### src/rtl/inp_cond.sv
`default_nettype none
// ============================================================================
// Module   : inp_cond
// Brief    : Player-button front end: 2-flop sync, per-button debounce,
//            up/down conflict masking and a free-running input_enable tick.
//            Build option INP_COND_ACTIVE_LOW_EN selects pulled-up (active
//            low) button pins.
// Revision : 1.0  initial release
// ============================================================================
module inp_cond #(
   parameter int DEB_CYC  = 250000,
   parameter int TICK_DIV = 416667
) (
   input  logic       clk,
   input  logic       rst_n,
   input  logic [3:0] btn_raw,
   output logic       p1up,
   output logic       p1down,
   output logic       p2up,
   output logic       p2down,
   output logic       input_enable
);

   localparam int CW = $clog2(DEB_CYC + 1);
   localparam int TW = $clog2(TICK_DIV);
   localparam logic [CW-1:0] c_deb_last  = CW'(DEB_CYC - 1);
   localparam logic [TW-1:0] c_tick_last = TW'(TICK_DIV - 1);

`ifdef INP_COND_ACTIVE_LOW_EN
   localparam logic [3:0] c_sync_rel = 4'hF;
`else
   localparam logic [3:0] c_sync_rel = 4'h0;
`endif

   logic [3:0]    r_sync1;
   logic [3:0]    r_sync2;
   logic [3:0]    w_s;
   logic [3:0]    r_q;
   logic [TW-1:0] r_tick_cnt;

   // Only r_sync1 samples the asynchronous pins.
   always_ff @(posedge clk or negedge rst_n) begin
      if (!rst_n) begin
         r_sync1 <= c_sync_rel;
         r_sync2 <= c_sync_rel;
      end else begin
         r_sync1 <= btn_raw;
         r_sync2 <= r_sync1;
      end
   end

`ifdef INP_COND_ACTIVE_LOW_EN
   assign w_s = ~r_sync2;
`else
   assign w_s = r_sync2;
`endif

   for (genvar g = 0; g < 4; g++) begin : g_deb
      logic [CW-1:0] r_cnt;

      always_ff @(posedge clk or negedge rst_n) begin
         if (!rst_n) begin
            r_cnt  <= '0;
            r_q[g] <= 1'b0;
         end else if (w_s[g] == r_q[g]) begin
            r_cnt <= '0;
         end else if (r_cnt == c_deb_last) begin
            r_q[g] <= w_s[g];
            r_cnt  <= '0;
         end else begin
            r_cnt <= r_cnt + CW'(1);
         end
      end
   end

   // Pressing both directions of one player cancels that player's motion.
   always_ff @(posedge clk or negedge rst_n) begin
      if (!rst_n) begin
         p1up   <= 1'b0;
         p1down <= 1'b0;
         p2up   <= 1'b0;
         p2down <= 1'b0;
      end else begin
         p1up   <= r_q[0] & ~r_q[1];
         p1down <= r_q[1] & ~r_q[0];
         p2up   <= r_q[2] & ~r_q[3];
         p2down <= r_q[3] & ~r_q[2];
      end
   end

   always_ff @(posedge clk or negedge rst_n) begin
      if (!rst_n) begin
         r_tick_cnt   <= '0;
         input_enable <= 1'b0;
      end else begin
         input_enable <= (r_tick_cnt == c_tick_last);
         if (r_tick_cnt == c_tick_last) begin
            r_tick_cnt <= '0;
         end else begin
            r_tick_cnt <= r_tick_cnt + TW'(1);
         end
      end
   end

endmodule
`default_nettype wire

### config.mk
export PLATFORM = ihp-sg13g2
export DESIGN_NAME = inp_cond
export DESIGN_NICKNAME = d
export VERILOG_FILES = /design/src/rtl/inp_cond.sv
export SDC_FILE = /design/constraint.sdc
export NUM_CORES = 1
export LEC_CHECK = 0
export BUFFER_PORTS_ARGS = -buffer_cell sg13g2_buf_2
export CORE_UTILIZATION = 41
export CTS_BUF_LIST = sg13g2_buf_8
export DETAILED_ROUTE_END_ITERATION = 10
export PLACE_DENSITY = 0.63
export SLEW_MARGIN = 0
export SYNTH_ARGS = -nofsm -noshare
export SYNTH_HDL_FRONTEND = slang
export SYNTH_SLANG_ARGS = --single-unit
### constraint.sdc
create_clock -name clk -period 2.8 [get_ports clk]
set_input_delay 0.14 -clock clk [delete_from_list [all_inputs] [get_ports clk]]
set_output_delay 0.14 -clock clk [all_outputs]
set_load 0.03 [all_outputs]
### After elaboration in Yosys (flattened, before gate mapping)

Index checks and enable logic that the tools add are counted.

* output and inout bits: 5
* register bits: 108
* input bits: 6
* word-level logic and storage cells: 55

* eq/ne operators: 9
* reductions and logical operators: 4
* bitwise logic cells: 12
* mux-type cells: 9
* add/sub/neg operators: 5

Operator list (count)
* $mux 18: 8
* $add 18x1->18 const B: 4
* $eq 18x18->1 const B: 4
* $add 19x1->19 const B: 1
* $eq 19x19->1 const B: 1
* $mux 19: 1
* $not 1->1: 8
* $reduce_and 2->1: 4
* $and 1x1->1: 4
* $eq 1x1->1: 4

### Logic depth before layout (Yosys ltp)

Gate-level depths: netlist of the first run.

* depth in word-level cells: 3
* gate-level depth with buffers: 7
* gate-level depth less buffers: 5

### Worst setup path after synthesis of the first run

No wires, ideal clock.

* kind: reg-to-reg
* from: register g_deb[0].r_cnt[1]
* to: register g_deb[0].r_cnt[12]
* arrival: 1.032 ns
* stages on the path, launching flop included: 8
* data required time: 2.678 ns
* slack: 1.646 ns
* path through: dfrbpq_1 -> and4_1 -> buf_1 -> and4_1 -> buf_2 -> nand4_1 -> xor2_1 -> nor2_1

* word-level cells in the longest chain between the ends: 3
* elaborated cells between the ends (all ways): 4
* classes of those cells: add/sub (1); eq/ne (1); mux (2)

RTL lines
* from (decl): line 59 `logic [CW-1:0] r_cnt;`
* from (signal assigned): line 71 `r_cnt <= r_cnt + CW'(1);`
* $add 18x1->18 / $eq 18x18->1 (equally long branches): line 71, 67
* $mux 18 (*): line 67 `end else if (r_cnt == c_deb_last) begin`
* $mux 18 (*): line 65 `end else if (w_s[g] == r_q[g]) begin`

Every way passes the cells marked *; elsewhere a longest branch is shown, timed or not.
A chain may end at the register's enable or synchronous reset.

### Worst setup path in the final report of the first run

* from: register r_tick_cnt[7]
* to: register r_tick_cnt[8]

* word-level cells in the longest chain between the ends: 2
* elaborated cells between the ends (all ways): 3
* classes of those cells: add/sub (1); eq/ne (1); mux (1)

RTL lines
* from (decl): line 39 `logic [TW-1:0] r_tick_cnt;`
* from (signal assigned): line 100 `r_tick_cnt <= r_tick_cnt + TW'(1);`
* $add 19x1->19 / $eq 19x19->1 (equally long branches): line 100, 97
* $mux 19 (*): line 97 `if (r_tick_cnt == c_tick_last) begin`

Marked as above.

==> metrics, run 1 <==
pins over their fanout limit 1; Initial Util 0.4229; Syn Nets approximately 470; Syn Inst Count between 400 and 500; period utilization 0.5207; CTS tree built; placed insts 480; RSZ-0062 raised after global routing false; share of layout cells above drive strength 1 0.05743; pwr/cell area roughly 310 nW/µm²; die width between 150 and 200 µm; GR Overflow Total 0; Max transition margin 0.7725; Crit Path Class reg -> reg; total CTS buffers 17; Clock Latency Late Sink 0.23 ns; dpl hpwl 7673 µm; final setup violation count 0; Final Wtd Congestion 0.4491; max_cap viols 0; fin crit period 1.458 ns; TAP cells 0; switch share 0.1357; Post-DRT Antenna Nets 0; Worst VDD drop 3.761 mV; Register Area 5291 µm²; clk buf depth 2; final cell count without fillers 505; failing checks max-fanout violations; #FFs+latches synth 108; fill count between 1,000 and 1,500; clock tree sinks between 100 and 150; Area Growth Syn to Fin 6.264%; Synth cell types 26; drc violations 0; Core Box Area 21,170 µm²; Setup Skew 0.004788 ns; initial antenna violation count 0; Lkg Pwr about 0.77 µW; setup TNS 0 ns; outcome finished, violations left; Starting DRT DRC Count 109; first-pass GRT wire length 19,210 µm; Clk pwr share 0.271; NumNets Final 509; critical path launch point type register; Ys Warns 1; Die Ht 182.8 µm; Synth Area per Inst 19.12 µm²; Comb pwr share 0.018; Total GRT Usage 0.04819; H-tree Lvls 4; final hold slack 0.1929 ns; sequential fraction of design power 0.711; Via density 6.178; Die ar. 33,400 µm²; per-cell routed wire length about 22 µm; pin count of the biggest net entering global routing 17; Worst setup EP type register; final hold vios 0; FMAX 685.9 MHz; Reg clk slew, reported paths 0.03 ns; Critical Path AT 1.57 ns; P_int roughly 2600 µW; # port buffers 10; DR pass1 iterations 4; Tightest Hold Check Type reg -> reg; CP Max Fanout 8; Ports 11; Ant. Diodes 0; routed via count 3,120; root buffer cell buf_8; top_reg_cell synth dfrbpq_1; register area share after synthesis 0.5911; critical path required time 2.91 ns; footprint of the multi-input gates 3386 µm²; final WL 11,030 µm; max-slew violations 0; vias in the first global route 3,252; Mapped Area 8950 µm²; NetSw 402.6 µW; worst slew pin tran 0.5704 ns; post-CTS sizing 0; num rows 38
[per-layer routing]
layer / track usage / routed length (µm) / vias up
Metal1: - / - / 1698
Metal2: 0.1212 / 6110 / 1398
Metal3: 0.07636 / 4827 / 24
Metal4: 0 / 93 / 0
Metal5: 0 / 0 / -
[metrics by stage]
step	area [µm²]	total power, µW	setup slack [ns]	util
4_1_cts	9511	2991	1.324	0.4493
2_1_floorplan	8950	2150	1.646	-
3_3_place_gp	9023	2178	1.393	0.4263
5_1_grt	9511	3050	1.173	0.4493
3_5_place_dp	9023	2181	1.342	0.4263
6_report	9511	2966	1.342	0.4493
[synth_stat cells, types with 5 or more instances]
cell type  number  area, µm²
inv_1          15      81.65
buf_1          15      108.9
nand2_1        26      188.7
nand4_1        20      217.7
nand3_1        29      263.1
or2_1           8      72.58
or4_1           5      72.58
dfrbpq_1      108       5291
nor3_1          5      45.36
and4_1          6      87.09
and2_1          6      54.43
buf_2           5      45.36
xor2_1         48      696.7
nor2_1         94      682.2
xnor2_1        40      580.6
nor2b_1         5      45.36
nor4_1         14      152.4
[critical path: stages (launching register included)]
cell and delay [ns]:
dfrbpq_1 0.21, nand3_1 0.21, or2_1 0.16, nor4_1 0.47, buf_1 0.24, nor2_1 0.06
[cell families (layout without fill, tap and decap cells)]
kind of cell	after synthesis	count (layout)	share of synthesized area
compound gates	2	2	0.002027
xor+xnor	88	88	0.1427
buf+inv	37	74	0.03061
flops	108	108	0.5911
mux	4	4	0.008109
simple gates	229	229	0.2254
[registers in the layout (all words and copies together), names as in the netlist]
register      cells
r_tick_cnt       19
r_sync2           4
input_enable      1
p2down            1
p2up              1
r_q               4
p1up              1
r_sync1           4
p1down            1
g_deb.r_cnt      72
[repair_timing]
item,4_1_cts,5_1_grt
hold buffers,4,0
setup buffers,0,0
endpoints found under the hold margin,4,0
[layout by cell type (no fill, tap or decap), types with 5 or more instances in the layout]
master    instances
nand3_1          29
buf_8            17
nor2b_1           5
and2_1            6
nor2_1           94
buf_2            10
inv_1            19
xnor2_1          40
xor2_1           48
or4_1             5
nand2_1          26
nor3_1            5
nor4_1           14
buf_1            24
and4_1            6
nand4_1          20
dfrbpq_1        108
or2_1             8
[power groups by stage]
| stage | combinational, µW | sequential (µW) | clock, µW |
|---|---|---|---|
| after floorplan | 22.9 | 2130 | 0 |
| after global placement | 50.3 | 2130 | 0 |
| after detailed placement | 52.1 | 2130 | 0 |
| after CTS | 56.0 | 2110 | 828 |
| after global routing | 62.3 | 2110 | 880 |
| final | 54.2 | 2110 | 803 |
[path summary, 6_finish.rpt]
kind                                         start  slack, ns                           end  cells past startpoint
max                        r_tick_cnt[7]$_DFF_PN0_       1.34       r_tick_cnt[8]$_DFF_PN0_                      5
min                           r_sync1[0]$_DFF_PN0_       0.19          r_sync2[0]$_DFF_PN0_                      0
max reg2reg                r_tick_cnt[7]$_DFF_PN0_       1.34       r_tick_cnt[8]$_DFF_PN0_                      5
min reg2reg                   r_sync1[0]$_DFF_PN0_       0.19          r_sync2[0]$_DFF_PN0_                      0
max in group asynchronous                    rst_n       1.97  g_deb[0].r_cnt[17]$_DFF_PN0_                      4
min in group asynchronous                    rst_n       0.28   g_deb[3].r_cnt[9]$_DFF_PN0_                      2
[layout make-up]
cell class	count	share of cell area
Clock buffer	17	0.04216
Inverter	15	0.008585
Multi-Input combinational cell	323	0.3560
Sequential cell	108	0.5563
Timing Repair Buffer	38	0.03472
Clock inverter	4	0.002289
Power figures use the tool's default switching activity.
==> run 2, diff against run 1 <==
Settings changed: ABC_AREA from default to 1, PLACE_DENSITY 0.63 to 0.64.
Clock period 2.8 ns to 1.4 ns, I/O delays scaled along.
==> metrics, run 2 <==
outcome finished, violations left; failing checks max-fanout violations, negative setup slack; CTS tree built; share of the synthesized area in the top cell type 0.6142 (+0.02303); Post-DRT Antenna Nets 0 (unchanged); most frequent cells in the layout 97 x dfrbpq_1, 96 x nor2_1, 87 x inv_1, 69 x buf_1, 68 x nor3_1; Tightest Hold Check Type in -> async; P_int 5152 µW (+100%); final WL 11,750 µm (+6.5%); Worst path max stage delay 0.20 ns (-0.27 ns); dpl hpwl 8327 µm (+8.5%); fin crit period 1.405 ns (-0.05296 ns); Placed Area 9048 µm² (+0.28%); drc violations 0 (unchanged); GR Overflow Total 0 (unchanged); Reg clk slew, reported paths 0.04 ns (about the same); R2R setup slack -0.005 ns (-1.35 ns); Cell Chain, Critical Path nand3_1 -> nor3_2 -> nand4_1 -> nor3_2 -> nand4_1 -> nor3_2 -> nand2_2 -> nand2b_2 -> nor2b_2; clk buf depth 2 (unchanged); top routing layer in use Metal5; Synth cell types 21 (-19%); fill count 1,151 (-5.9%); Slowest cell on crit path dfrbpq_1; Worst VDD drop 14.06 mV (+270%); R2R Path End r_tick_cnt[18]$_DFF_PN0_; Clock Latency Late Sink 0.23 ns (about the same); footprint of the multi-input gates 3026 µm² (-11%); Crit path top cell by count nor3_2; register area share after synthesis 0.6142 (+0.02303); Ant. Diodes 0 (unchanged); switch share 0.1383 (+0.002553); Comb pwr share 0.020 (+0.002); Syn Inst Count 505 (+7.9%); TAP cells 0 (unchanged); Die ar. 32,380 µm² (-3.0%); worst slew pin tran 0.2536 ns (-0.3168 ns); Starting DRT DRC Count 144 (+32%); Metal2 Wirelength 6658 µm (+9.0%); Ys Warns 1 (unchanged); Ports 11 (unchanged); final worst slack -0.004954 ns (-1.347 ns); Critical Path AT 1.52 ns (-0.05 ns); Metal3 WL 4809 µm (-0.37%); placed insts 561 (+17%); final hold slack 0.1878 ns (-0.005154 ns); max_cap viols 0 (unchanged); max-slew violations 0 (unchanged); critical path launch point type register; critical path required time 1.51 ns (-1.40 ns); cell area after layout 9985 µm² (+5.0%); # port buffers 10 (unchanged); pins over their fanout limit 1 (unchanged); Syn Nets 511 (+7.8%); per-cell routed wire length 18.86 µm (-14%); Via density 5.759 (-6.8%); Setup Skew 0.006928 ns (+0.002140 ns); NetSw 826.8 µW (+110%); FF-to-FF path depth 9 (+4); period utilization 1.004 (+0.4829); first-pass GRT wire length 19,350 µm (+0.75%); Lkg Pwr 0.6837 µW (-11%); biggest registers after layout g_deb.r_cnt x72, r_tick_cnt x19; most common cell in the netlist nor2_1; num rows 37 (-2.6%); leading area contributor after synthesis dfrbpq_1; CP startpoint r_tick_cnt[1]$_DFF_PN0_; Register Area 5311 µm² (+0.38%); buffer and inverter count on the worst path 0 (-1); most flop-heavy register g_deb.r_cnt; RSZ-0062 raised after global routing true; Die Ht 180.0 µm (-1.5%); Area Growth Syn to Fin 15.90%; Worst setup EP type register; final cell count without fillers 623 (+23%); max reg flops 72 (unchanged); pre-CTS setup slack 0.01130 ns (-1.331 ns); root buffer cell buf_8; #FFs+latches synth 108 (unchanged); vias in the first global route 3,519 (+8.2%); die width 180.0 µm (-1.5%); Post-synth top cells 109 x nor2_1, 108 x dfrbpq_1, 80 x nor3_1; most common cell after layout, fill and taps aside dfrbpq_1; clock tree sinks 108 (unchanged); Max transition margin 0.8989 (+0.1263); Mapped Area 8615 µm² (-3.8%); pin count of the biggest net entering global routing 17 (unchanged); H-tree Lvls 4 (unchanged); Core Box Area 20,210 µm² (-4.5%); share of layout cells above drive strength 1 0.1685 (+0.1111); synth top area cells dfrbpq_1 61%, nor2_1 9.2%, nor3_1 8.4%; Initial Util 0.4263 (+0.003474); routed via count 3,588 (+15%); top_reg_cell synth dfrbpq_1; pwr/cell area 598.8 nW/µm² (+92%); Synth Area per Inst 17.06 µm² (-11%); NumNets Final 616 (+21%); FMAX 711.8 MHz (+3.8%); final setup violation count 1 (+1); final hold vios 0 (unchanged); Crit Path Class reg -> reg; setup TNS -0.004954 ns (-0.004954 ns); Total GRT Usage 0.05043 (+0.002248); sequential fraction of design power 0.704 (-0.007); DR pass1 iterations 4 (unchanged); Final Wtd Congestion 0.4439 (-1.2%); reg2reg start r_tick_cnt[1]$_DFF_PN0_; total CTS buffers 17 (unchanged); CP Max Fanout 4 (-4); Clk pwr share 0.277 (+0.006); Metal4 Wirelength 267 µm (+190%); initial antenna violation count 0 (unchanged); cell family with most CP delay simple AND/OR/NAND/NOR gates
[run 2: power groups by stage]
| stage | clock [µW] | sequential (µW) | combinational [µW] |
|---|---|---|---|
| 2_1_floorplan | 0 | 4240 | 38.1 |
| 3_3_place_gp | 0 | 4240 | 104 |
| 3_5_place_dp | 0 | 4240 | 105 |
| 4_1_cts | 1700 | 4200 | 113 |
| 5_1_grt | 1830 | 4200 | 134 |
| 6_report | 1650 | 4210 | 118 |
[run 2: how the worst max path moves through the flow]
stage | slack [ns] | cells past startpoint | end
2_1_floorplan | -0.04 | 9 | r_tick_cnt[18]$_DFF_PN0_
3_3_place_gp | 0.06 | 10 | g_deb[3].r_cnt[17]$_DFF_PN0_
3_5_place_dp | 0.01 | 9 | r_tick_cnt[18]$_DFF_PN0_
4_1_cts | 0.008 | 10 | g_deb[3].r_cnt[17]$_DFF_PN0_
5_1_grt | -0.13 | 10 | g_deb[0].r_cnt[17]$_DFF_PN0_
6_report | -0.005 | 9 | r_tick_cnt[18]$_DFF_PN0_
[run 2: repair_timing]
action,in CTS,in global routing
hold buffers,4,0
endpoints found under the setup margin,1,22
hold endpoints to repair,4,0
pin swaps,0,21
resized for setup,0,51
setup buffers,1,25
[run 2: stage by stage]
step / utilization / power, µW
finish: 0.4941 / 5979
CTS: 0.4753 / 6016
global placement: 0.4478 / 4347
floorplan: - / 4282
global route: 0.4941 / 6165
detailed placement: 0.4478 / 4349
[run 2: layout make-up]
| cell class | instances | share of cell area |
|---|---|---|
| clock buffers | 17 | 0.04016 |
| clock inverters | 15 | 0.008177 |
| inverters | 78 | 0.04361 |
| multi-input cells | 314 | 0.3031 |
| flip-flops and latches | 108 | 0.5319 |
| repair buffers | 91 | 0.07305 |
[run 2: cell families after synthesis]
group	count (synthesis)	share of synthesized area
xor gates and xnor gates	8	0.01348
AOI/OAI and AO/OA	4	0.004212
buffers and inverters	83	0.05350
DFF	108	0.6142
muxes	4	0.008425
and+or+nand+nor	298	0.3062
[run 2: routing by layer]
| metal | GRT usage | up-vias |
|---|---|---|
| Metal1 | - | 1958 |
| Metal2 | 0.1302 | 1580 |
| Metal3 | 0.07714 | 48 |
| Metal5 | 0 | - |
| Metal4 | 0 | 2 |
==> run 3, diff against run 2 <==
Settings changed: ABC_AREA 1 to default, PLACE_DENSITY 0.64 to 0.63.
==> metrics, run 3 (synthesis results as in run 1) <==
biggest registers after layout g_deb.r_cnt x72, r_tick_cnt x19; CP Max Fanout 7 (+3); clk buf depth 2 (unchanged); Crit path top cell by count nand4_1; Die Ht 182.8 µm (+1.6%); CTS tree built; pin count of the biggest net entering global routing 17 (unchanged); max-slew violations 0 (unchanged); most common cell after layout, fill and taps aside dfrbpq_1; pwr/cell area 619.3 nW/µm² (+3.4%); clock tree sinks 108 (unchanged); Slowest cell on crit path nor4_2; critical path launch point type register; final WL 11,000 µm (-6.4%); die width 182.8 µm (+1.6%); # port buffers 10 (unchanged); max reg flops 72 (unchanged); Final Wtd Congestion 0.4465 (+0.59%); Die ar. 33,400 µm² (+3.1%); fin crit period 1.278 ns (-0.1269 ns); R2R setup slack 0.12 ns (+0.13 ns); most frequent cells in the layout 108 x dfrbpq_1, 94 x nor2_1, 48 x xor2_1, 40 x xnor2_1, 33 x buf_1; Setup Skew 0.003853 ns (-0.003075 ns); DR pass1 iterations 4 (unchanged); H-tree Lvls 4 (unchanged); TAP cells 0 (unchanged); pins over their fanout limit 1 (unchanged); cell family with most CP delay simple AND/OR/NAND/NOR gates; worst slew pin tran 0.3320 ns (+0.07844 ns); Crit Path Class reg -> reg; cell area after layout 9576 µm² (-4.1%); Worst path max stage delay 0.34 ns (+0.14 ns); Worst VDD drop 5.483 mV (-61%); FF-to-FF path depth 5 (-4); setup TNS 0 ns (+0.004954 ns); Via density 6.086 (+5.7%); path length in cells of the critical path 5 (-4); Cell Chain, Critical Path nand4_1 -> nor4_2 -> nand4_1 -> xor2_1 -> nor2_2; dpl hpwl 7953 µm (-4.5%); final worst slack 0.1220 ns (+0.1269 ns); Max transition margin 0.8676 (-0.03128); share of layout cells above drive strength 1 0.05642 (-0.1121); Lkg Pwr 0.7682 µW (+12%); Area Growth Syn to Fin 6.994%; Total GRT Usage 0.04845 (-0.001984); root buffer cell buf_8; failing checks max-fanout violations; outcome finished, violations left; Initial Util 0.4229 (-0.003474); final hold vios 0 (unchanged); Post-CTS Setup Bufs 0 (-1); total CTS buffers 17 (unchanged); pre-CTS setup slack 0.1319 ns (+0.1206 ns); drc violations 0 (unchanged); Critical Path AT 1.39 ns (-0.13 ns); max_cap viols 0 (unchanged); Core Box Area 21,170 µm² (+4.7%); per-cell routed wire length 21.41 µm (+13%); vias in the first global route 3,347 (-4.9%); Starting DRT DRC Count 96 (-33%); NumNets Final 518 (-16%); Post-DRT Antenna Nets 0 (unchanged); Reg clk slew, reported paths 0.03 ns (about the same); Tightest Hold Check Type in -> async; initial antenna violation count 0 (unchanged); Worst setup EP type register; critical path required time 1.51 ns (about the same); final setup violation count 0 (-1); Clock Latency Late Sink 0.23 ns (about the same); Placed Area 9088 µm² (+0.44%); Ports 11 (unchanged); first-pass GRT wire length 19,270 µm (-0.44%); post-CTS sizing 0 (unchanged); buffer and inverter count on the worst path 0 (unchanged); most flop-heavy register g_deb.r_cnt; period utilization 0.9129 (-0.09066); routed via count 3,128 (-13%); CTS Hold Bufs 4 (unchanged); RSZ-0062 raised after global routing false; final core occ 0.4524 (-0.04169); GR Overflow Total 0 (unchanged); num rows 38 (+2.7%); FMAX 782.5 MHz (+9.9%); final cell count without fillers 514 (-17%); Ant. Diodes 0 (unchanged); placed insts 489 (-13%)
run 3: cell types whose count changed in the layout (fill, tap and decap cells not counted), moves of 11 or more:
| cell | before | now |
|---|---|---|
| dfrbpq_1 | 97 | 108 |
| buf_1 | 69 | 33 |
| nor3_1 | 68 | 5 |
| nor2_2 | 13 | 1 |
| nand3_1 | 2 | 29 |
| inv_1 | 87 | 19 |
| nor3_2 | 27 | 0 |
| xnor2_1 | 2 | 40 |
| dfrbpq_2 | 11 | 0 |
| xor2_1 | 6 | 48 |
run 3: per-layer routing:
| metal | up-vias | GRT usage | wire, µm |
|---|---|---|---|
| Metal1 | 1720 | - | - |
| Metal2 | 1389 | 0.1202 | 6153 |
| Metal3 | 19 | 0.07801 | 4791 |
| Metal4 | 0 | 0 | 58 |
| Metal5 | - | 0 | 0 |
run 3: worst paths after layout:
path                                        startpoint                            to
setup / recovery           g_deb[3].r_cnt[1]$_DFF_PN0_  g_deb[3].r_cnt[17]$_DFF_PN0_
setup reg to reg           g_deb[3].r_cnt[1]$_DFF_PN0_  g_deb[3].r_cnt[17]$_DFF_PN0_
min in group clk                  r_sync1[0]$_DFF_PN0_          r_sync2[0]$_DFF_PN0_
hold / removal                                   rst_n  g_deb[0].r_cnt[17]$_DFF_PN0_
hold reg to reg                   r_sync1[0]$_DFF_PN0_          r_sync2[0]$_DFF_PN0_
max in group asynchronous                        rst_n  g_deb[3].r_cnt[15]$_DFF_PN0_
run 3: report_power, final:
part	switching, µW	internal, µW
Sequential	21.9	4190
Clock	710	894
Combinational	71.8	37.8
run 3: per-stage QoR:
step	total power (µW)	hold WS (ns)
2_1_floorplan	4301	0.1022
5_1_grt	6103	0.1990
3_3_place_gp	4358	0.1616
4_1_cts	5981	0.1734
3_5_place_dp	4363	0.1613
6_report	5931	0.1904
run 3: final cells by class:
type / instances / area, µm²
clock buffers: 17 / 401.0
clock inverters: 4 / 21.77
fillers: 1210 / 11590
inverters: 15 / 81.65
multi-input cells: 323 / 3386
flip-flops and latches: 108 / 5291
repair buffers: 47 / 395.5
run 3: worst register-to-register path: stages, from the launching register on:
cell and delay, ns:
dfrbpq_1 0.23, nand4_1 0.21, nor4_2 0.34, nand4_1 0.19, xor2_1 0.13, nor2_2 0.05
